The PDK used here is ASAP7 with modified .lib files: the timing, capacitance and power values were changed, while the .lef, .gds and wire RC files are unchanged. All results below are for the modified .lib, and differ from what the original PDK gives.

$ cat src/rtl/rnd_share_arb_pkg.sv
// Shared definitions for the random-word sharing arbiter.
// Optional feature macro: RND_DROP_CNT_EN (drop counter port and logic).
package rnd_share_arb_pkg;

    // Arbiter FSM state encodings
    typedef enum logic [1:0] {
        ST_EMPTY = 2'd0,
        ST_HOLD  = 2'd1,
        ST_GRANT = 2'd2
    } state_e;

    // Width of a round-robin pointer over n requesters (at least one bit)
    function automatic int unsigned ptr_width(input int unsigned n);
        return (n > 1) ? $clog2(n) : 1;
    endfunction

endpackage

$ cat src/rtl/rnd_rr_pick.sv
// Combinational round-robin search: first set request at or after rr_ptr, wrapping.
module rnd_rr_pick #(
    parameter int unsigned NUM_REQ = 4,
    parameter int unsigned PTR_W   = 2
) (
    input  logic [NUM_REQ-1:0] req,
    input  logic [PTR_W-1:0]   rr_ptr,
    output logic [NUM_REQ-1:0] pick_oh_c,
    output logic [PTR_W-1:0]   pick_idx_c,
    output logic               pick_any_c
);

    int unsigned cand;

    // Scan offsets from farthest to nearest so the nearest set request wins
    always_comb begin
        pick_oh_c  = '0;
        pick_idx_c = '0;
        pick_any_c = 1'b0;
        cand       = 0;
        for (int unsigned k = 0; k < NUM_REQ; k++) begin
            cand = (32'(rr_ptr) + (NUM_REQ - 1 - k)) % NUM_REQ;
            if (req[cand]) begin
                pick_oh_c       = '0;
                pick_oh_c[cand] = 1'b1;
                pick_idx_c      = PTR_W'(cand);
                pick_any_c      = 1'b1;
            end
        end
    end

endmodule

$ cat src/rtl/rnd_share_arb.sv
// Shares one random-word source among NUM_REQ consumers: buffers one word,
// grants it round-robin, delivers each word exactly once.
// Optional feature macro: RND_DROP_CNT_EN (saturating count of dropped words).
module rnd_share_arb
    import rnd_share_arb_pkg::*;
#(
    parameter int unsigned DATA_LEN = 8,
    parameter int unsigned NUM_REQ  = 4,
    parameter int unsigned CNT_W    = 8
) (
    input  logic                clk,
    input  logic                rst_n,
    input  logic                rnd_valid,
    input  logic [DATA_LEN-1:0] rnd_num,
    input  logic [NUM_REQ-1:0]  req,
    output logic [NUM_REQ-1:0]  gnt,
    output logic [DATA_LEN-1:0] gnt_data,
    output logic                buf_full
`ifdef RND_DROP_CNT_EN
    ,
    output logic [CNT_W-1:0]    drop_cnt
`endif
);

    localparam int unsigned PTR_W = ptr_width(NUM_REQ);

    state_e              state;
    logic [DATA_LEN-1:0] word;
    logic [PTR_W-1:0]    rr_ptr;
    logic [NUM_REQ-1:0]  pick_oh_c;
    logic [PTR_W-1:0]    pick_idx_c;
    logic                pick_any_c;
    logic [PTR_W-1:0]    ptr_next_c;

    rnd_rr_pick #(
        .NUM_REQ (NUM_REQ),
        .PTR_W   (PTR_W)
    ) u_pick (
        .req        (req),
        .rr_ptr     (rr_ptr),
        .pick_oh_c  (pick_oh_c),
        .pick_idx_c (pick_idx_c),
        .pick_any_c (pick_any_c)
    );

    // Pointer moves to the requester just after the winner, wrapping
    always_comb begin
        ptr_next_c = '0;
        if (pick_idx_c != PTR_W'(NUM_REQ - 1)) begin
            ptr_next_c = pick_idx_c + PTR_W'(1);
        end
    end

    // Arbiter FSM with holding register, grant pulse and round-robin pointer
    always_ff @(posedge clk or negedge rst_n) begin
        if (!rst_n) begin
            state    <= ST_EMPTY;
            word     <= '0;
            gnt      <= '0;
            gnt_data <= '0;
            buf_full <= 1'b0;
            rr_ptr   <= '0;
        end else begin
            gnt      <= '0;
            gnt_data <= '0;
            case (state)
                ST_EMPTY: begin
                    if (rnd_valid) begin
                        word     <= rnd_num;
                        buf_full <= 1'b1;
                        state    <= ST_HOLD;
                    end
                end
                ST_HOLD: begin
                    // a word arriving here is dropped; the held word stays
                    if (pick_any_c) begin
                        gnt      <= pick_oh_c;
                        gnt_data <= word;
                        rr_ptr   <= ptr_next_c;
                        state    <= ST_GRANT;
                    end
                end
                ST_GRANT: begin
                    if (rnd_valid) begin
                        word  <= rnd_num;
                        state <= ST_HOLD;
                    end else begin
                        buf_full <= 1'b0;
                        state    <= ST_EMPTY;
                    end
                end
                default: begin
                    buf_full <= 1'b0;
                    state    <= ST_EMPTY;
                end
            endcase
        end
    end

`ifdef RND_DROP_CNT_EN
    // Saturating count of words that arrive while one is already held
    always_ff @(posedge clk or negedge rst_n) begin
        if (!rst_n) begin
            drop_cnt <= '0;
        end else if ((state == ST_HOLD) && rnd_valid && (drop_cnt != '1)) begin
            drop_cnt <= drop_cnt + CNT_W'(1);
        end
    end
`else
    logic unused_cnt_w;
    assign unused_cnt_w = (CNT_W == 0);
`endif

endmodule

$ cat config.mk
export PLATFORM = asap7
export DESIGN_NAME = rnd_share_arb
export DESIGN_NICKNAME = d
export VERILOG_FILES = /design/src/rtl/rnd_share_arb_pkg.sv /design/src/rtl/rnd_rr_pick.sv /design/src/rtl/rnd_share_arb.sv
export SDC_FILE = /design/constraint.sdc
export NUM_CORES = 1
export LEC_CHECK = 0
export BC_NLDM_LIB_FILES = /design/modified/asap7sc7p5t_AO_RVT_FF_nldm_211120.lib /design/modified/asap7sc7p5t_INVBUF_RVT_FF_nldm_220122.lib /design/modified/asap7sc7p5t_OA_RVT_FF_nldm_211120.lib /design/modified/asap7sc7p5t_SIMPLE_RVT_FF_nldm_211120.lib /design/modified/asap7sc7p5t_SEQ_RVT_FF_nldm_220123.lib
export BUFFER_PORTS_ARGS = -buffer_cell BUFx2_ASAP7_75t_R
export CORE_ASPECT_RATIO = 1.4
export CORE_UTILIZATION = 55
export CORNER = BC
export CTS_CLUSTER_SIZE = 24
export DETAILED_ROUTE_END_ITERATION = 12
export HOLD_SLACK_MARGIN = 8.0
export PLACE_DENSITY = 0.8
export SETUP_SLACK_MARGIN = 15.0
export SLEW_MARGIN = 20
export SYNTH_ARGS = -nofsm -noshare
export SYNTH_HDL_FRONTEND = slang
export SYNTH_HIERARCHICAL = 1
export SYNTH_MINIMUM_KEEP_SIZE = 0
export SYNTH_SLANG_ARGS = --single-unit
$ cat constraint.sdc
# times in ps, capacitances in fF
create_clock -name clk -period 160 [get_ports clk]
set_clock_uncertainty 20 [all_clocks]
set_input_delay 24 -clock clk [delete_from_list [all_inputs] [get_ports clk]]
set_output_delay 24 -clock clk [all_outputs]
set_load 0.5 [all_outputs]
$ cat asap7_excerpts/config.mk
# Some lines of asap7/config.mk
# A value set with ?= is a default, which the design's own settings replace.
export DONT_USE_CELLS          = *x1p*_ASAP7* *xp*_ASAP7*
export DONT_USE_CELLS          += SDF* ICG*
export MIN_ROUTING_LAYER       ?= M2
export MIN_CLK_ROUTING_LAYER   ?= M4
export MAX_ROUTING_LAYER       ?= M7
$ cat asap7_excerpts/tech.lef
# Some lines of asap7/lef/asap7_tech_1x_201209.lef
LAYER M1
  TYPE ROUTING ;
  DIRECTION VERTICAL ;
  PITCH 0.036 ;
  WIDTH 0.018 ;
END M1
LAYER M2
  TYPE ROUTING ;
  DIRECTION HORIZONTAL ;
  WIDTH 0.018 ;
  PITCH 0.045 0.036 ;
END M2
LAYER M3
  TYPE ROUTING ;
  DIRECTION VERTICAL ;
  PITCH 0.036 ;
  WIDTH 0.018 ;
END M3
LAYER M4
  TYPE ROUTING ;
  DIRECTION HORIZONTAL ;
  PITCH 0.048 ;
  WIDTH 0.024 ;
END M4
LAYER M5
  TYPE ROUTING ;
  DIRECTION VERTICAL ;
  PITCH 0.048 ;
  WIDTH 0.024 ;
END M5
LAYER M6
  TYPE ROUTING ;
  DIRECTION HORIZONTAL ;
  PITCH 0.064 ;
  WIDTH 0.032 ;
END M6
LAYER M7
  TYPE ROUTING ;
  DIRECTION VERTICAL ;
  PITCH 0.064 ;
  WIDTH 0.032 ;
  TYPE ROUTING ;
  DIRECTION VERTICAL ;
END M7
# Some lines of asap7/lef/asap7sc7p5t_28_R_1x_220121a.lef
SITE asap7sc7p5t
  CLASS CORE ;
  SIZE 0.054 BY 0.270 ;
END asap7sc7p5t
$ cat asap7_excerpts/setRC.tcl
# Some lines of asap7/setRC.tcl
# Resistance in kohm and capacitance in fF, per um of wire. Final timing uses extracted values instead.
set_layer_rc -layer M2 -resistance 4.62311E-02 -capacitance 1.84542E-01
set_layer_rc -layer M3 -resistance 3.63251E-02 -capacitance 1.53955E-01
set_layer_rc -layer M4 -resistance 2.03083E-02 -capacitance 1.89434E-01
set_layer_rc -layer M5 -resistance 1.93005E-02 -capacitance 1.71593E-01
set_layer_rc -layer M6 -resistance 1.18619E-02 -capacitance 1.76146E-01
set_layer_rc -layer M7 -resistance 1.25311E-02 -capacitance 1.47030E-01
set_wire_rc -signal -resistance 3.23151E-02 -capacitance 1.73323E-01
set_wire_rc -clock -resistance 5.13971E-02 -capacitance 1.44549E-01
$ cat asap7_excerpts/modified/cells.lib
/* modified .lib (not the original values) */
/* Excerpt of the modified library that the flow read. It holds, for a selection of cell families,
   the type with the most instances after synthesis of run 1. It also covers part of the worst setup
   path after layout of run 1. Delay tables are given for some arcs of that path, cut to the rows
   and columns near its slews and loads. Of an arc's conditions, only those that set its delay on
   the path are kept. The other tables are samples, cut to their first index points. All files have
   the units and conditions of the first. Everything else is left out. */
/* /design/modified/asap7sc7p5t_AO_RVT_FF_nldm_211120.lib (modified) */
library (asap7sc7p5t_AO_RVT_FF_nldm_211120) {
  delay_model : table_lookup;
  capacitive_load_unit (1,ff);
  leakage_power_unit : "1pW";
  time_unit : "1ps";
  voltage_unit : "1V";
  nom_voltage : 0.77;
  lu_table_template (delay_template_7x7_x1) {
    variable_1 : input_net_transition;
    variable_2 : total_output_net_capacitance;
  }
  power_lut_template (power_template_7x7_x1) {
    variable_1 : input_transition_time;
    variable_2 : total_output_net_capacitance;
  }
  cell (AO21x1_ASAP7_75t_R) {
    area : 0.08748;
    leakage_power () {
      value : 110.72;
    }
    pin (Y) {
      direction : output;
      function : "(A1 * A2) + (B)";
      max_capacitance : 46.08;
      timing () {
        related_pin : "A1";
        timing_sense : positive_unate;
        timing_type : combinational;
        cell_rise (delay_template_7x7_x1) {
          index_1 ("5, 10, 20");
          index_2 ("0.72, 1.44");
          values ( \
            "8.85996, 10.4944", \
            "9.49082, 11.128", \
            "10.5353, 12.2024" \
          );
        }
      }
      internal_power () {
        related_pin : "B";
        when : "(!A1 * !A2)";
        rise_power (power_template_7x7_x1) {
          index_1 ("5, 10, 20");
          index_2 ("0.72, 1.44, 2.88");
          values ( \
            "0.0884397, 0.0926003, 0.0962085", \
            "0.0841932, 0.0876168, 0.0913514", \
            "0.0817068, 0.0848102, 0.0887543" \
          );
        }
      }
    }
    pin (A1) {
      direction : input;
      capacitance : 0.669609;
      rise_capacitance : 0.669609;
      fall_capacitance : 0.660525;
    }
    pin (A2) {
      direction : input;
      capacitance : 0.684907;
      rise_capacitance : 0.684907;
      fall_capacitance : 0.684721;
    }
    pin (B) {
      direction : input;
      capacitance : 0.68522;
      rise_capacitance : 0.676963;
      fall_capacitance : 0.68522;
    }
  }
}
/* /design/modified/asap7sc7p5t_INVBUF_RVT_FF_nldm_220122.lib (modified) */
library (asap7sc7p5t_INVBUF_RVT_FF_nldm_211120) {
  lu_table_template (delay_template_7x7_x1) {
    variable_1 : input_net_transition;
    variable_2 : total_output_net_capacitance;
  }
  cell (BUFx3_ASAP7_75t_R) {
    area : 0.08748;
    leakage_power () {
      value : 186.565;
    }
    pin (Y) {
      direction : output;
      function : "A";
      max_capacitance : 92.16;
      timing () {
        related_pin : "A";
        timing_sense : positive_unate;
        timing_type : combinational;
        cell_rise (delay_template_7x7_x1) {
          index_1 ("5, 10");
          index_2 ("1.44, 2.88");
          values ( \
            "9.16329, 10.4839", \
            "10.371, 11.6743" \
          );
        }
      }
    }
    pin (A) {
      direction : input;
      capacitance : 0.624162;
      rise_capacitance : 0.624029;
      fall_capacitance : 0.624162;
    }
  }
  cell (INVx1_ASAP7_75t_R) {
    area : 0.04374;
    leakage_power () {
      value : 44.0319;
    }
    pin (Y) {
      direction : output;
      function : "!A";
      max_capacitance : 46.08;
    }
    pin (A) {
      direction : input;
      capacitance : 0.813622;
      rise_capacitance : 0.813577;
      fall_capacitance : 0.813622;
    }
  }
  cell (INVx6_ASAP7_75t_R) {
    area : 0.11664;
    pin (Y) {
      direction : output;
      function : "!A";
      max_capacitance : 368.64;
      timing () {
        related_pin : "A";
        timing_sense : negative_unate;
        timing_type : combinational;
        cell_fall (delay_template_7x7_x1) {
          index_1 ("20, 40");
          index_2 ("5.76, 11.52");
          values ( \
            "8.22242, 11.5692", \
            "10.3212, 14.8025" \
          );
        }
      }
    }
    pin (A) {
      direction : input;
      capacitance : 4.60117;
      rise_capacitance : 4.60117;
      fall_capacitance : 4.59846;
    }
  }
}
/* /design/modified/asap7sc7p5t_OA_RVT_FF_nldm_211120.lib (modified) */
library (asap7sc7p5t_OA_RVT_FF_nldm_211120) {
  lu_table_template (delay_template_7x7_x1) {
    variable_1 : input_net_transition;
    variable_2 : total_output_net_capacitance;
  }
  cell (OA21x2_ASAP7_75t_R) {
    area : 0.10206;
    leakage_power () {
      value : 140.888;
    }
    pin (Y) {
      direction : output;
      function : "(A1 * B) + (A2 * B)";
      max_capacitance : 92.16;
      timing () {
        related_pin : "B";
        timing_sense : positive_unate;
        timing_type : combinational;
        when : "(A1 * !A2)";
        cell_rise (delay_template_7x7_x1) {
          index_1 ("5, 10, 20");
          index_2 ("1.44, 2.88");
          values ( \
            "12.6521, 14.6418", \
            "13.3682, 15.3566", \
            "14.7666, 16.7523" \
          );
        }
      }
    }
    pin (A1) {
      direction : input;
      capacitance : 0.636908;
      rise_capacitance : 0.628424;
      fall_capacitance : 0.636908;
    }
    pin (A2) {
      direction : input;
      capacitance : 0.667945;
      rise_capacitance : 0.667945;
      fall_capacitance : 0.667874;
    }
    pin (B) {
      direction : input;
      capacitance : 0.655411;
      rise_capacitance : 0.655411;
      fall_capacitance : 0.64813;
    }
  }
}
/* /design/modified/asap7sc7p5t_SIMPLE_RVT_FF_nldm_211120.lib (modified) */
library (asap7sc7p5t_SIMPLE_RVT_FF_nldm_250407) {
  lu_table_template (delay_template_7x7) {
    variable_1 : input_net_transition;
    variable_2 : total_output_net_capacitance;
  }
  power_lut_template (power_template_7x7) {
    variable_1 : input_transition_time;
    variable_2 : total_output_net_capacitance;
  }
  cell (AND2x2_ASAP7_75t_R) {
    area : 0.08748;
    cell_leakage_power : 95.0451;
    leakage_power () {
      value : 95.0451;
    }
    pin (Y) {
      direction : output;
      function : "(A * B)";
      max_capacitance : 92.16;
    }
    pin (A) {
      direction : input;
      capacitance : 0.576838;
      rise_capacitance : 0.576838;
      fall_capacitance : 0.565321;
    }
    pin (B) {
      direction : input;
      capacitance : 0.588551;
      rise_capacitance : 0.587662;
      fall_capacitance : 0.588551;
    }
  }
  cell (AND3x1_ASAP7_75t_R) {
    area : 0.08748;
    pin (Y) {
      direction : output;
      function : "(A * B * C)";
      max_capacitance : 46.08;
      timing () {
        related_pin : "A";
        timing_sense : positive_unate;
        timing_type : combinational;
        cell_rise (delay_template_7x7) {
          index_1 ("5, 10");
          index_2 ("1.44, 2.88");
          values ( \
            "12.1163, 15.0087", \
            "12.9377, 15.8257" \
          );
        }
      }
    }
    pin (A) {
      direction : input;
      capacitance : 0.666388;
      rise_capacitance : 0.66547;
      fall_capacitance : 0.666388;
    }
    pin (B) {
      direction : input;
      capacitance : 0.624696;
      rise_capacitance : 0.624696;
      fall_capacitance : 0.613302;
    }
    pin (C) {
      direction : input;
      capacitance : 0.658325;
      rise_capacitance : 0.658325;
      fall_capacitance : 0.646148;
    }
  }
  cell (MAJx2_ASAP7_75t_R) {
    area : 0.13122;
    cell_leakage_power : 180.041;
    leakage_power () {
      value : 180.041;
    }
    pin (Y) {
      direction : output;
      function : "(A * B) + (A * C) + (B * C)";
      max_capacitance : 92.16;
      timing () {
        related_pin : "A";
        timing_sense : positive_unate;
        timing_type : combinational;
        cell_rise (delay_template_7x7) {
          index_1 ("5, 10");
          index_2 ("1.44, 2.88");
          values ( \
            "16.076, 18.5631", \
            "17.4732, 19.9565" \
          );
        }
      }
    }
    pin (A) {
      direction : input;
      capacitance : 0.712896;
      rise_capacitance : 0.712896;
      fall_capacitance : 0.712566;
    }
    pin (B) {
      direction : input;
      capacitance : 1.35076;
      rise_capacitance : 1.33882;
      fall_capacitance : 1.35076;
    }
    pin (C) {
      direction : input;
      capacitance : 1.16322;
      rise_capacitance : 1.16047;
      fall_capacitance : 1.16322;
    }
  }
  cell (NAND2x1_ASAP7_75t_R) {
    area : 0.08748;
    cell_leakage_power : 84.7064;
    leakage_power () {
      value : 84.7064;
    }
    pin (Y) {
      direction : output;
      function : "(!A) + (!B)";
      max_capacitance : 46.08;
    }
    pin (A) {
      direction : input;
      capacitance : 1.07898;
      rise_capacitance : 1.07898;
      fall_capacitance : 1.04531;
    }
    pin (B) {
      direction : input;
      capacitance : 1.08055;
      rise_capacitance : 1.07894;
      fall_capacitance : 1.08055;
    }
  }
  cell (NAND2x2_ASAP7_75t_R) {
    area : 0.1458;
    pin (Y) {
      direction : output;
      function : "(!A) + (!B)";
      max_capacitance : 92.16;
      timing () {
        related_pin : "B";
        timing_sense : negative_unate;
        timing_type : combinational;
        cell_rise (delay_template_7x7) {
          index_1 ("5, 10");
          index_2 ("1.44, 2.88, 5.76");
          values ( \
            "3.99581, 5.31877, 7.83285", \
            "4.99147, 6.3264, 8.85245" \
          );
        }
      }
    }
    pin (A) {
      direction : input;
      capacitance : 2.09909;
      rise_capacitance : 2.09909;
      fall_capacitance : 2.03619;
    }
    pin (B) {
      direction : input;
      capacitance : 2.22176;
      rise_capacitance : 2.21795;
      fall_capacitance : 2.22176;
    }
  }
  cell (NOR2x1_ASAP7_75t_R) {
    area : 0.08748;
    cell_leakage_power : 53.2126;
    leakage_power () {
      value : 53.2126;
    }
    pin (Y) {
      direction : output;
      function : "(!A * !B)";
      max_capacitance : 46.08;
      timing () {
        related_pin : "A";
        timing_sense : negative_unate;
        timing_type : combinational;
        cell_rise (delay_template_7x7) {
          index_1 ("5, 10");
          index_2 ("0.72, 1.44");
          values ( \
            "5.28561, 6.75721", \
            "6.23502, 7.75359" \
          );
        }
      }
      internal_power () {
        related_pin : "B";
        rise_power (power_template_7x7) {
          index_1 ("5, 10, 20");
          index_2 ("0.72, 1.44");
          values ( \
            "0.437083, 0.447184", \
            "0.425852, 0.434229", \
            "0.423868, 0.428118" \
          );
        }
      }
    }
    pin (A) {
      direction : input;
      capacitance : 1.10033;
      rise_capacitance : 1.06328;
      fall_capacitance : 1.10033;
    }
    pin (B) {
      direction : input;
      capacitance : 1.11523;
      rise_capacitance : 1.11523;
      fall_capacitance : 1.11325;
    }
  }
  cell (OR3x1_ASAP7_75t_R) {
    area : 0.08748;
    cell_leakage_power : 120.131;
    leakage_power () {
      value : 120.131;
    }
    pin (Y) {
      direction : output;
      function : "(A) + (B) + (C)";
      max_capacitance : 46.08;
    }
    pin (A) {
      direction : input;
      capacitance : 0.712528;
      rise_capacitance : 0.712528;
      fall_capacitance : 0.711189;
    }
    pin (B) {
      direction : input;
      capacitance : 0.668374;
      rise_capacitance : 0.655591;
      fall_capacitance : 0.668374;
    }
    pin (C) {
      direction : input;
      capacitance : 0.704432;
      rise_capacitance : 0.690148;
      fall_capacitance : 0.704432;
    }
  }
  cell (OR4x1_ASAP7_75t_R) {
    area : 0.10206;
    pin (Y) {
      direction : output;
      function : "(A) + (B) + (C) + (D)";
      max_capacitance : 46.08;
      timing () {
        related_pin : "A";
        timing_sense : positive_unate;
        timing_type : combinational;
        cell_rise (delay_template_7x7) {
          index_1 ("5, 10");
          index_2 ("0.72, 1.44, 2.88");
          values ( \
            "6.34353, 7.6533, 10.1097", \
            "7.24991, 8.56126, 11.0248" \
          );
        }
      }
    }
    pin (A) {
      direction : input;
      capacitance : 0.716054;
      rise_capacitance : 0.716054;
      fall_capacitance : 0.714364;
    }
    pin (B) {
      direction : input;
      capacitance : 0.668873;
      rise_capacitance : 0.656337;
      fall_capacitance : 0.668873;
    }
    pin (C) {
      direction : input;
      capacitance : 0.667444;
      rise_capacitance : 0.653636;
      fall_capacitance : 0.667444;
    }
    pin (D) {
      direction : input;
      capacitance : 0.687183;
      rise_capacitance : 0.67217;
      fall_capacitance : 0.687183;
    }
  }
  cell (TIEHIx1_ASAP7_75t_R) {
    area : 0.04374;
    cell_leakage_power : 0.882143;
    leakage_power () {
      value : 0.882143;
    }
    pin (H) {
      direction : output;
      function : "1";
    }
  }
  cell (XOR2x2_ASAP7_75t_R) {
    area : 0.16038;
    cell_leakage_power : 138.794;
    leakage_power () {
      value : 138.794;
    }
    pin (Y) {
      direction : output;
      function : "(A * !B) + (!A * B)";
      max_capacitance : 92.16;
      timing () {
        related_pin : "A";
        timing_sense : non_unate;
        timing_type : combinational;
        cell_rise (delay_template_7x7) {
          index_1 ("10, 20");
          index_2 ("1.44, 2.88");
          values ( \
            "24.9618, 27.5928", \
            "27.5547, 30.1879" \
          );
        }
      }
    }
    pin (A) {
      direction : input;
      capacitance : 1.0257;
      rise_capacitance : 0.946281;
      fall_capacitance : 1.0257;
    }
    pin (B) {
      direction : input;
      capacitance : 1.11419;
      rise_capacitance : 1.11419;
      fall_capacitance : 1.10746;
    }
  }
}
/* /design/modified/asap7sc7p5t_SEQ_RVT_FF_nldm_220123.lib (modified) */
library (asap7sc7p5t_SEQ_RVT_FF_nldm_220123) {
  lu_table_template (delay_template_7x7) {
    variable_1 : input_net_transition;
    variable_2 : total_output_net_capacitance;
  }
  power_lut_template (passive_power_template_7x1) {
    variable_1 : input_transition_time;
  }
  cell (DFFASRHQNx1_ASAP7_75t_R) {
    area : 0.37908;
    leakage_power () {
      value : 301.26;
    }
    pin (QN) {
      direction : output;
      function : "IQN";
      max_capacitance : 46.08;
      timing () {
        related_pin : "CLK";
        timing_sense : non_unate;
        timing_type : rising_edge;
        cell_fall (delay_template_7x7) {
          index_1 ("10, 20, 40");
          index_2 ("0.72, 1.44, 2.88, 5.76");
          values ( \
            "22.8328, 25.1867, 28.9767, 34.7549", \
            "24.5141, 26.8643, 30.6595, 36.438", \
            "27.0041, 29.3524, 33.142, 38.9252" \
          );
        }
      }
    }
    pin (CLK) {
      direction : input;
      capacitance : 0.442774;
      rise_capacitance : 0.442774;
      fall_capacitance : 0.442603;
      internal_power () {
        when : "(!D * !RESETN * !SETN * !QN)";
        rise_power (passive_power_template_7x1) {
          index_1 ("5, 10");
          values ( \
            "0.24084, 0.237355" \
          );
        }
      }
    }
    pin (D) {
      direction : input;
      capacitance : 0.548618;
      rise_capacitance : 0.548618;
      fall_capacitance : 0.54605;
    }
    pin (RESETN) {
      direction : input;
      capacitance : 0.70656;
      rise_capacitance : 0.70656;
      fall_capacitance : 0.704267;
    }
    pin (SETN) {
      direction : input;
      capacitance : 1.02472;
      rise_capacitance : 1.02266;
      fall_capacitance : 1.02472;
    }
    ff (IQN,IQNN) {
      clear : "!SETN";
      clocked_on : "CLK";
      next_state : "!D";
      preset : "!RESETN";
    }
  }
}
Results with the modified .lib:
### Yosys cells after proc, flatten, opt, wreduce, memory -nomap -nowiden

Index checks and enable logic that the tools add are counted.
W data, S select, Z words.

| word-level totals | value |
|---|---|
| bits of input ports | 15 |
| output and inout bits | 13 |
| word-level logic and storage cells | 75 |
| register bits after elaboration | 25 |

| cells by class | value |
|---|---|
| $lt $le $gt $ge | 8 |
| bitwise gates (word level) | 1 |
| equality and inequality tests | 6 |
| reductions and logical operators | 10 |
| multiplexer cells | 40 |
| $add $sub $neg | 4 |

Operators by type and width:

| operator | number |
|---|---|
| $mux W4 | 6 |
| $mux W8 | 2 |
| $mux W1 | 15 |
| $mux W2 | 7 |
| $lt A2 B3 Y1 const B | 4 |
| $bmux W1 S2 | 4 |
| $demux W1 S2 | 4 |
| $ge A2 B1 Y1 const B | 4 |
| $ne A2 B2 Y1 const B | 4 |
| $pmux W2 S3 | 1 |
| $reduce_and A2 Y1 | 3 |
| $add A2 B1 Y2 const B | 2 |
| $add A2 B2 Y2 const B | 2 |
| $logic_and A1 B1 Y1 | 4 |
| $pmux W1 S3 | 1 |
| $reduce_and A3 Y1 | 1 |
| $eq A2 B1 Y1 const B | 1 |
| $eq A2 B2 Y1 const B | 1 |
| $logic_not A2 Y1 | 1 |
| $reduce_or A2 Y1 | 1 |
| $not A1 Y1 | 1 |

### Longest topological paths before layout

Gate-level depths: netlist of run 1.

| logic depth | value |
|---|---|
| word-level depth | 11 |
| depth in mapped cells | 9 |
| depth with buffers taken out | 8 |

### By module

Netlist of run 1, hierarchy kept.

Modules (own cells, without submodules):

| module | area an instance (um2) | seq. area each (um2) | cells each | instances |
|---|---|---|---|---|
| rnd_share_arb | 14.711 | 9.477 | 88 | 1 |
| rnd_rr_pick | 3.645 | 0.000 | 35 | 1 |

### Worst setup path before layout of run 1

Ideal clock, no wire load.

| timing | value |
|---|---|
| path type | flip-flop to flip-flop |
| start point | register rr_ptr[1] |
| end point | register rr_ptr[1] |
| path buffers | 1 |
| slack | 9.2 ps |
| period minus slack after synthesis | 150.8 ps |
| stages on the path, launching flop included | 10 |
| required time | 131.3 ps |
| arrival | 122.0 ps |
| library setup time | 8.7 ps |
| cell sequence | DFFASRHQNx1 > INVx1 > BUFx12f > INVx6 > NAND2x2 > AO21x1 > AND3x1 > XOR2x2 > OR4x1 > OA21x2 |

| on the way | value |
|---|---|
| word-level cells in the longest chain between the ends | 9 |
| elaborated cells between the ends (all ways) | 23 |
| those cells by class | add/sub (4); eq/ne (1); mux (17); reduce/logical (1) |

RTL lines:

| what | RTL line | text |
|---|---|---|
| start: declaration | rnd_share_arb.sv:29 | `logic [PTR_W-1:0] rr_ptr;` |
| start signal: assignment | rnd_share_arb.sv:79 | `rr_ptr <= ptr_next_c;` |
| $add A2 B2 Y2 | rnd_rr_pick.sv:22 | `cand = (32'(rr_ptr) + (NUM_REQ - 1 - k)) % NUM_REQ;` |
| $bmux W1 S2 | rnd_rr_pick.sv:23 | `if (req[cand]) begin` |
| $mux W1 (implied by the code) | rnd_rr_pick.sv:23 |  |
| $mux W2 (3 in a row) | rnd_rr_pick.sv:23 |  |
| $mux W2 (*) | rnd_rr_pick.sv:23 |  |
| via pick_idx_c[0] | rnd_share_arb.sv:31 | `logic [PTR_W-1:0] pick_idx_c;` |
| $add A2 B1 Y2 / $ne A2 B2 Y1 (equally long branches) | rnd_share_arb.sv:50, rnd_share_arb.sv:49 |  |
| $mux W2 (*) | rnd_share_arb.sv:49 | `if (pick_idx_c != PTR_W'(NUM_REQ - 1)) begin` |

The timed path passes the listed nets; every way through them passes the cells marked *. The select of a mux whose other input is x is not followed.
A chain may end at the register's enable or synchronous reset.

### Worst setup path in the final report of run 1

Ends and elaborated chain as after synthesis.

### Use of the excerpt's cells after synthesis of run 1

Cells by type:

| cell | number | area (um2) |
|---|---|---|
| DFFASRHQNx1 | 25 | 9.477 |
| INVx1 | 18 | 0.787 |
| AO21x1 | 15 | 1.312 |
| NOR2x1 | 14 | 1.225 |
| AND2x2 | 6 | 0.525 |
| NAND2x1 | 5 | 0.437 |
| OA21x2 | 3 | 0.306 |
| BUFx3 | 3 | 0.262 |
| OR3x1 | 3 | 0.262 |
| OR4x1 | 2 | 0.204 |
| AND3x1 | 2 | 0.175 |
| XOR2x2 | 1 | 0.160 |
| NAND2x2 | 1 | 0.146 |
| MAJx2 | 1 | 0.131 |
| INVx6 | 1 | 0.117 |
| TIEHIx1 | 1 | 0.044 |
| other types (14) | 22 | 2.785 |
| total | 123 | 18.356 |

### Slew, load and delay along the final worst setup path of run 1

Loads are pin plus wire capacitance. Wire resistance can move a delay away from a plain table lookup.

| launch | value |
|---|---|
| path type | flip-flop to flip-flop |
| launch clock arrival | 27.1 ps |

Arcs:

| cell | pins | edge in and out | input wire delay (ps) | input transition (ps) | load (fF) | cell delay (ps) |
|---|---|---|---|---|---|---|
| DFFASRHQNx1 | CLK to QN | rise to fall | 0.0 | 22.3 | 2.78 | 30.5 |
| INVx3 | A to Y | fall to rise | 0.4 | 16.2 | 10.20 | 15.3 |
| INVx6 | A to Y | rise to fall | 1.2 | 24.9 | 3.05 | 7.0 |
| NAND2x2 | B to Y | fall to rise | 0.2 | 8.2 | 2.06 | 5.1 |
| AO21x1 | A1 to Y | rise to rise | 0.3 | 10.1 | 0.99 | 10.1 |
| AND3x1 | A to Y | rise to rise | 0.1 | 6.6 | 1.98 | 13.4 |
| XOR2x2 | A to Y | rise to rise | 0.2 | 10.8 | 1.04 | 24.4 |
| OR4x1 | A to Y | rise to rise | 0.1 | 7.7 | 0.82 | 7.0 |
| OA21x2 | B to Y | rise to rise | 0.1 | 5.1 | 0.99 | 12.0 |

| at the end point | value |
|---|---|
| arrival | 154.7 ps |
| required time | 161.1 ps |
| slack | 6.5 ps |

Results with the modified .lib:
==> results of run 1 <==
-- flip-flops by register name (all words and copies together) (netlist names) --
signal    count
buf_full      1
gnt           4
gnt_data      8
rr_ptr        2
state         2
word          8
-- cell usage after synthesis --
master	number	area, sq um
AOI22x1	1	0.146
BUFx12f	2	0.525
AO21x1	15	1.31
INVx1	18	0.787
MAJx2	1	0.131
INVx8	1	0.146
AND3x1	2	0.175
BUFx4f	2	0.233
OAI21x1	1	0.117
AOI21x1	2	0.233
OAI22x1	1	0.146
OR3x1	3	0.262
OA21x2	3	0.306
BUFx3	3	0.262
NOR2x1	14	1.22
AND4x1	2	0.204
BUFx6f	1	0.146
NAND2x2	1	0.146
AND2x2	6	0.525
OA211x2	2	0.233
TIEHIx1	1	0.0437
INVx6	1	0.117
AND2x4	1	0.146
XOR2x2	1	0.160
AO22x1	1	0.131
OR4x1	2	0.204
INVx2	4	0.233
NAND2x1	5	0.437
OA22x2	1	0.146
DFFASRHQNx1	25	9.48
-- report_power, final --
part	internal, uW	total, uW	switching [uW]
Combinational	157	308	151
Sequential	155	177	22.5
Clock	28.1	95.0	66.9
-- kinds of logic after synthesis --
kind of cell             share of synthesized area (%)
AND/OR/NAND/NOR                                   18.1
XOR/XNOR                                         0.874
AO/OA/AOI/OAI                                     15.1
other                                            0.238
flip-flops                                        51.6
adder cells (fa/ha/maj)                          0.715
buffers and inverters                             13.3
-- worst max-delay path, stage by stage (launching register included) --
cell,delay (ps)
DFFASRHQNx1,30
INVx3,15
INVx6,7
NAND2x2,5
AO21x1,10
AND3x1,13
XOR2x2,24
OR4x1,7
OA21x2,12
-- area by class of cell --
class,instances,area (sq um),share of cell area (%)
multi-input cells,65,6.39,24.9
flip-flops and latches,25,9.48,37.0
inverters,24,1.33,5.18
clock buffers,3,0.219,0.854
clock inverters,1,0.0729,0.285
repair buffers,75,5.57,21.8
tie cells,25,1.09,4.27
well taps,50,1.46,5.69
-- worst paths after layout --
check                                      startpoint  slack [ps]                    end
min in group asynchronous                       rst_n          12   buf_full$_DFFE_PN0P_
worst min register to register    word[7]$_DFFE_PN0P_          11  gnt_data[7]$_DFF_PN0_
worst min-delay path                       rnd_num[7]          10    word[7]$_DFFE_PN0P_
max in group asynchronous                       rst_n          94       gnt[1]$_DFF_PN0_
worst max register to register  rr_ptr[1]$_DFFE_PN0P_           6  rr_ptr[1]$_DFFE_PN0P_
worst max-delay path            rr_ptr[1]$_DFFE_PN0P_           6  rr_ptr[1]$_DFFE_PN0P_
-- repair_timing --
item	CTS	global route
setup buffers	4	1
endpoints found under the setup margin	1	1
hold buffers	41	0
pin swaps	1	0
gates resized for setup	2	0
hold endpoints to repair	44	0
-- metrics by stage --
step,power [uW],setup slack [ps],instances
floorplan,401,12.3,147
global placement,402,7.26,218
detailed placement,409,3.15,218
CTS,569,10.0,267
global route,597,5.57,268
finish,580,6.46,268
-- per-layer routing --
layer	up-vias	global-route usage [%]
M3	89	16.3
M5	0	2.21
M6	0	0
M4	19	2.14
M1	547	-
M7	-	0
M2	715	12.8
==> reports/metrics.yaml, run 1 <==
synth_cells: 123
dp_hpwl_um: 222
cts_tree: "done"
grt_use_total_pct: 6.94
viasPerCell: 5.11
cts_buffers: 3
die_area_sq_um: 60.8
core_sq_um: 32.4
io_buffers: 27
finalSetupTns_ps: 0
fmax_mhz: 6510
gp_congestion: 0.486
endpoint_kind: "flop"
tightest_slew_ps: 56.8
cp.arrival_ps: 155
final_design_area_no_fill_sq_um: 25.6
worst-setup-path-type: "flop to flop"
cts_max_level: 1
period_needed_ps: 154
drt_pass1_iterations: 3
final_common_cell: "BUFx2"
critPathMaxFanout: 7
r2r_cells: 8
root_buffer: "BUFx2"
worstPathRequired_ps: 161
syn-mean-instance-area_sq_um: 0.149
routedWlPerCell_um: 1.26
clock_latency_ps: 28
yosysWarnings: 33
routed-via-count: 1370
hp-class: "primary input to flop"
final_cell_mix: "BUFx2 (71), DFFASRHQNx1 (25), TIEHIx1 (25)"
finalWirelength_um: 337
clkTransAtPathRegs_ps: 25
nFillCells: 153
rsz0062_at_grt: "yes"
finalMaxSlewViolations: 0
synth-seq-cells: 25
relSlewSlack_pct: 82.2
start_util_pct: 56.6
grt-ovfl-total: 0
grt_pass1_wl_um: 564
final_core_util_pct: 78.9
maxUsedRoutingLayer: "M5"
final_nets: 234
post_dp_cell_area_sq_um: 21.9
wl_m2_um: 109
power.density_nw_per_um2: 22700
drc_errors: 0
hold_slack_ps: 9.56
die_x_um: 6.88
synth-seq-area-share_pct: 51.6
synthDistinctLibCells: 30
setup_viol: 0
max-vdd-ir-drop_mv: 8.84
fp.dieH_um: 8.84
areaGrowthSynthToFinish_pct: 39.5
whs_path_depth: 5
first_iter_violations: 34
cts.sinks: 25
drive_gt1_share_pct: 47.2
final_antenna_net_count: 0
final.period_utilization_pct: 96.0
antennaDiodeCount: 0
wl_m4_um: 27
grt_pass1_vias: 1346
critPathLaunchType: "flop"
drv_cap: 0
num_rows: 25
clk_path_buf_depth: 2
synthesis.area_sq_um: 18.4
final_hold_viol_count: 0
io-pin-count: 28
grt_start_max_net_pins: 26
wl_m3_um: 186
p_leak_uw: 0.0159
status: "complete, no violations"
No activity file was read; power rests on OpenSTA's default activity.
==> run 2: changes to the inputs <==
--- a/config.mk
+++ b/config.mk
@@ -5,15 +5,16 @@
 export SDC_FILE = /design/constraint.sdc
 export NUM_CORES = 1
 export LEC_CHECK = 0
+export ABC_AREA = 1
 export BC_NLDM_LIB_FILES = /design/modified/asap7sc7p5t_AO_RVT_FF_nldm_211120.lib /design/modified/asap7sc7p5t_INVBUF_RVT_FF_nldm_220122.lib /design/modified/asap7sc7p5t_OA_RVT_FF_nldm_211120.lib /design/modified/asap7sc7p5t_SIMPLE_RVT_FF_nldm_211120.lib /design/modified/asap7sc7p5t_SEQ_RVT_FF_nldm_220123.lib
 export BUFFER_PORTS_ARGS = -buffer_cell BUFx2_ASAP7_75t_R
 export CORE_ASPECT_RATIO = 1.4
-export CORE_UTILIZATION = 55
+export CORE_UTILIZATION = 57
 export CORNER = BC
 export CTS_CLUSTER_SIZE = 24
 export DETAILED_ROUTE_END_ITERATION = 12
 export HOLD_SLACK_MARGIN = 8.0
-export PLACE_DENSITY = 0.8
+export PLACE_DENSITY = 0.81
 export SETUP_SLACK_MARGIN = 15.0
 export SLEW_MARGIN = 20
 export SYNTH_ARGS = -nofsm -noshare
Results with the modified .lib:
==> reports/metrics.yaml, run 2 <==
final_common_cell: "BUFx2"
drv_cap: 0
dp.cells: 265
drc_errors: 0
viasPerCell: 5.02
finalMaxSlewViolations: 0
synth_top_area_share_pct: 41.7
synthesis.area_sq_um: 22.7
die_area_sq_um: 69.5
nFillCells: 172
final_core_util_pct: 83.1
start_util_pct: 59.0
gp_congestion: 0.516
critPathLaunchType: "flop"
cts_max_level: 1
ys.flop_type: "DFFASRHQNx1"
cts_tree: "done"
clkTransAtPathRegs_ps: 22
grt_pass1_vias: 1685
endpoint_kind: "flop"
tightest_slew_ps: 60.2
synth-seq-area-share_pct: 41.7
grt_use_total_pct: 8.19
antennaDiodeCount: 0
max-vdd-ir-drop_mv: 16.5
yosysWarnings: 33
p_leak_uw: 0.0228
grt_pass1_wl_um: 719
cp.arrival_ps: 160
finalWirelength_um: 423
status: "complete, no violations"
rsz0062_at_grt: "yes"
post_dp_cell_area_sq_um: 27.3
grt_start_max_net_pins: 26
synth.top_cells.by_area: "DFFASRHQNx1 (42%), NAND2x1 (12%), NAND2x2 (8.3%)"
use_m3_pct: 20.1
synthDistinctLibCells: 24
critPathMaxFanout: 7
reg_top3: "gnt_data (8), word (8), gnt (4)"
drive_gt1_share_pct: 50.7
synth_top_area_cell: "DFFASRHQNx1"
root_buffer: "BUFx2"
worstPathRequired_ps: 161
period_needed_ps: 159
cts.sinks: 25
power.density_nw_per_um2: 41800
final_antenna_net_count: 0
synth-seq-cells: 25
grt-ovfl-total: 0
async_reset_ff_share_pct: 100
clk_path_buf_depth: 2
drt_pass1_iterations: 2
final-instance-count-excl-fill: 322
fmax_mhz: 6300
first_iter_violations: 33
finalSetupTns_ps: 0
io-pin-count: 28
num_rows: 27
routedWlPerCell_um: 1.31
clock_latency_ps: 28
final_nets: 284
dp_hpwl_um: 304
hp-class: "flop to flop"
die_x_um: 7.34
io_buffers: 27
final_hold_viol_count: 0
use_m4_pct: 1.37
setup_viol: 0
core_sq_um: 38.6
syn-mean-instance-area_sq_um: 0.141
m2_usage_pct: 14.2
final.period_utilization_pct: 99.3
yosysMostFrequentCell: "NAND2x1"
final_cell_mix: "BUFx2 (75), NAND2x1 (31), DFFASRHQNx1 (25), TIEHIx1 (25), INVx1 (19)"
worst-setup-path-type: "flop to flop"
fp.dieH_um: 9.47
synth_cells: 161
final_design_area_no_fill_sq_um: 32.0
gr-max-usage-layer: "M3"
relSlewSlack_pct: 81.2
routed-via-count: 1616
areaGrowthSynthToFinish_pct: 40.9
cts_buffers: 3
synth_common_cells: "NAND2x1 (32), DFFASRHQNx1 (25), INVx1 (22)"
## run 2: logic make-up after synthesis
kind of cell / after synthesis / share of synthesized area [%]
buffers and inverters: 28 / 7.82
other: 1 / 0.192
and+or+nand+nor: 83 / 38.4
AOI/OAI and AO/OA: 24 / 11.9
DFF: 25 / 41.7
## run 2: stage by stage
step,power [uW],hold WS [ps],setup slack (ps)
5_1_grt,1390,12.3,-2.83
4_1_cts,1330,10.1,3.09
6_report,1340,10.2,1.17
2_1_floorplan,992,-6.14,4.82
3_3_place_gp,1080,4.93,2.31
3_5_place_dp,1090,5.12,0.636
## run 2: per-layer routing
metal	part of all wire, %	wire length, um
M6	0	0
M5	3.8	16
M7	0	0
M3	61	256
M4	5.7	24
M2	30	126
## run 2: timing repair
action                                  in CTS  in global routing
setup buffers                                7                  1
resized for setup                            2                  2
gates cloned                                 1                  0
pin swaps                                    7                  2
endpoints found under the setup margin      15                 15
hold endpoints to repair                    47                  0
hold buffers                                44                  0
## run 2: cell type report
cell class | count | area [sq um] | share of cell area (%)
multi-input combinational | 107 | 11.7 | 36.6
tie | 25 | 1.09 | 3.41
inverter | 24 | 1.24 | 3.87
sequential | 25 | 9.48 | 29.6
timing repair buffer | 83 | 6.47 | 20.2
clock buffer | 4 | 0.452 | 1.41
tap | 54 | 1.57 | 4.91
## run 2: power breakdown
group	leakage, uW	internal, uW	total [uW]	switching, uW
logic	0.0178	413	960	548
registers	0.00445	208	251	43.4
clock network	0.000513	66.3	129	62.8
## run 2: critical path, stage by stage (launching register included)
cell         delay, ps
DFFASRHQNx1         27
INVx2                8
BUFx6f              13
INVx8                8
NAND2x2              6
NAND2x2              7
OR2x2               11
AND2x2              10
NAND3x1             10
NAND2x2              5
AND2x2              10
NOR2x1               5
NAND2x1              4
NAND2x1              4
## run 2: final timing paths
path	from	depth (start not counted)	slack, ps	to
max in group asynchronous	rst_n	4	92	gnt[2]$_DFF_PN0_
min in group asynchronous	rst_n	4	14	gnt_data[6]$_DFF_PN0_
worst max register to register	rr_ptr[0]$_DFFE_PN0P_	13	1	rr_ptr[1]$_DFFE_PN0P_
worst min register to register	buf_full$_DFFE_PN0P_	2	10	buf_full$_DFFE_PN0P_
worst max-delay path	rr_ptr[0]$_DFFE_PN0P_	13	1	rr_ptr[1]$_DFFE_PN0P_
worst min-delay path	buf_full$_DFFE_PN0P_	2	10	buf_full$_DFFE_PN0P_
==> run 3: changes to the inputs <==
--- a/config.mk
+++ b/config.mk
@@ -9,12 +9,14 @@
 export BC_NLDM_LIB_FILES = /design/modified/asap7sc7p5t_AO_RVT_FF_nldm_211120.lib /design/modified/asap7sc7p5t_INVBUF_RVT_FF_nldm_220122.lib /design/modified/asap7sc7p5t_OA_RVT_FF_nldm_211120.lib /design/modified/asap7sc7p5t_SIMPLE_RVT_FF_nldm_211120.lib /design/modified/asap7sc7p5t_SEQ_RVT_FF_nldm_220123.lib
 export BUFFER_PORTS_ARGS = -buffer_cell BUFx2_ASAP7_75t_R
 export CORE_ASPECT_RATIO = 1.4
+export CORE_MARGIN = 2.5
 export CORE_UTILIZATION = 57
 export CORNER = BC
 export CTS_CLUSTER_SIZE = 24
 export DETAILED_ROUTE_END_ITERATION = 12
 export HOLD_SLACK_MARGIN = 8.0
 export PLACE_DENSITY = 0.81
+export RECOVER_POWER = 50
 export SETUP_SLACK_MARGIN = 15.0
 export SLEW_MARGIN = 20
 export SYNTH_ARGS = -nofsm -noshare
Results with the modified .lib:
==> reports/metrics.yaml, run 3 (synthesized netlist as in run 2, its figures left out) <==
routedWlPerCell_um: 1.44
dp.cells: 268
p_leak_uw: 0.0225
wl_m3_um: 261
seqPwrFrac_pct: 18.8
critPathLaunchType: "flop"
clk_path_buf_depth: 2
final_cell_mix: "BUFx2 (73), NAND2x1 (30), DFFASRHQNx1 (25), TIEHIx1 (25), INVx1 (19)"
finalWirelength_um: 463
routed-via-count: 1627
antennaDiodeCount: 0
viasPerCell: 5.07
status: "complete, no violations"
grt_pass1_wl_um: 790
drt_pass1_iterations: 4
grt_use_total_pct: 4.66
period_needed_ps: 158
cts.sinks: 25
gp_congestion: 0.521
ff2ff_setup_slack_ps: 2
drv_cap: 0
die_area_sq_um: 129
final.period_utilization_pct: 98.9
max-vdd-ir-drop_mv: 17.9
dp_hpwl_um: 341
setup_viol: 0
combPwrFrac_pct: 74.3
worst-setup-path-type: "flop to flop"
crit_path_end: "rr_ptr[1]$_DFFE_PN0P_"
wl_m4_um: 31
final_design_area_no_fill_sq_um: 31.9
cts_max_level: 1
r2r_end: "rr_ptr[1]$_DFFE_PN0P_"
finalMaxSlewViolations: 0
io_buffers: 27
endpoint_kind: "flop"
final_antenna_net_count: 0
critPathMaxFanout: 7
r2r_start: "rr_ptr[0]$_DFFE_PN0P_"
first_iter_violations: 13
drive_gt1_share_pct: 50.9
r2r_cells: 12
relSlewSlack_pct: 82.3
hold_slack_ps: 8.78
grt_pass1_vias: 1675
post_dp_cell_area_sq_um: 27.7
root_buffer: "BUFx2"
p_int_uw: 684
drc_errors: 0
final_nets: 285
grt-ovfl-total: 0
clkTransAtPathRegs_ps: 21
areaGrowthSynthToFinish_pct: 40.3
fmax_mhz: 6320
switching_power_uw: 661
grt_start_max_net_pins: 26
wl_m2_um: 153
die_x_um: 10.3
io-pin-count: 28
final-instance-count-excl-fill: 321
tightest_slew_ps: 56.5
clock_power_share_pct: 6.9
rsz0062_at_grt: "yes"
core_sq_um: 37.1
hp-class: "primary input to flop"
clock_latency_ps: 27
p_sw_share_pct: 49.1
power.density_nw_per_um2: 42100
cts_tree: "done"
cp-startpoint: "rr_ptr[0]$_DFFE_PN0P_"
final_hold_viol_count: 0
cts_buffers: 3
num_rows: 26
worstPathRequired_ps: 160
cp.arrival_ps: 159
start_util_pct: 61.2
final_common_cell: "BUFx2"
reg_top3: "gnt_data (8), word (8), gnt (4)"
fp.dieH_um: 12.5
## run 3: how the worst min path moves through the flow
stage	from	to	slack [ps]	cells after the start
2_1_floorplan	rst_n	buf_full$_DFFE_PN0P_	-6	0
3_3_place_gp	word[6]$_DFFE_PN0P_	gnt_data[6]$_DFF_PN0_	5	1
3_5_place_dp	word[2]$_DFFE_PN0P_	gnt_data[2]$_DFF_PN0_	5	1
4_1_cts	req[1]	gnt[1]$_DFF_PN0_	8	5
5_1_grt	req[1]	gnt[1]$_DFF_PN0_	9	5
6_report	req[1]	gnt[1]$_DFF_PN0_	9	5
## run 3: layer usage
metal | share of wire, % | vias up | GRT usage, %
M6 | 0 | 0 | 0
M3 | 56 | 77 | 11.1
M1 | - | 674 | -
M7 | 0 | - | 0
M5 | 3.5 | 0 | 1.66
M2 | 33 | 860 | 8.63
M4 | 6.7 | 16 | 0.886
## run 3: cell type report
class | instances | area, sq um
tie cells | 25 | 1.09
flip-flops and latches | 25 | 9.48
repair buffers | 84 | 6.55
well taps | 52 | 1.52
fillers | 165 | 5.25
inverters | 24 | 1.24
multi-input cells | 107 | 11.7
clock buffers | 4 | 0.292
## run 3: worst max-delay path, stage by stage (launching register included)
cell and delay (ps):
DFFASRHQNx1 28, INVx2 9, BUFx6f 12, INVx8 7, NAND2x1 8, AOI21x1 9, AO21x1 16, OAI21x1 9
NAND2x1 6, AND2x2 10, NOR2x1 6, NAND2x1 5, NAND2x1 4
## run 3: power groups by stage
stage	logic [uW]	clock network, uW	registers, uW
after global routing	1040	100	255
after detailed placement	875	0	258
after CTS	985	93.7	252
after floorplan	738	0	254
final	998	93.3	253
after global placement	861	0	257
## run 3: stage by stage
stage                     utilization [%]  setup TNS, ps  total power (uW)  setup slack [ps]
after floorplan                         -              0               992              4.82
after global placement               74.5              0              1120              6.30
after detailed placement             74.5              0              1130              4.74
after CTS                            85.4              0              1330              4.50
after global routing                 85.9          -2.71              1400             -2.71
final                                85.9              0              1340              1.77
## run 3: timing repair
action                                  in CTS  in global routing
pin swaps                                    7                  6
endpoints found under the setup margin       6                 13
setup buffers                                5                  2
hold endpoints to repair                    47                  0
gates resized for setup                      6                  0
hold buffers                                42                  0
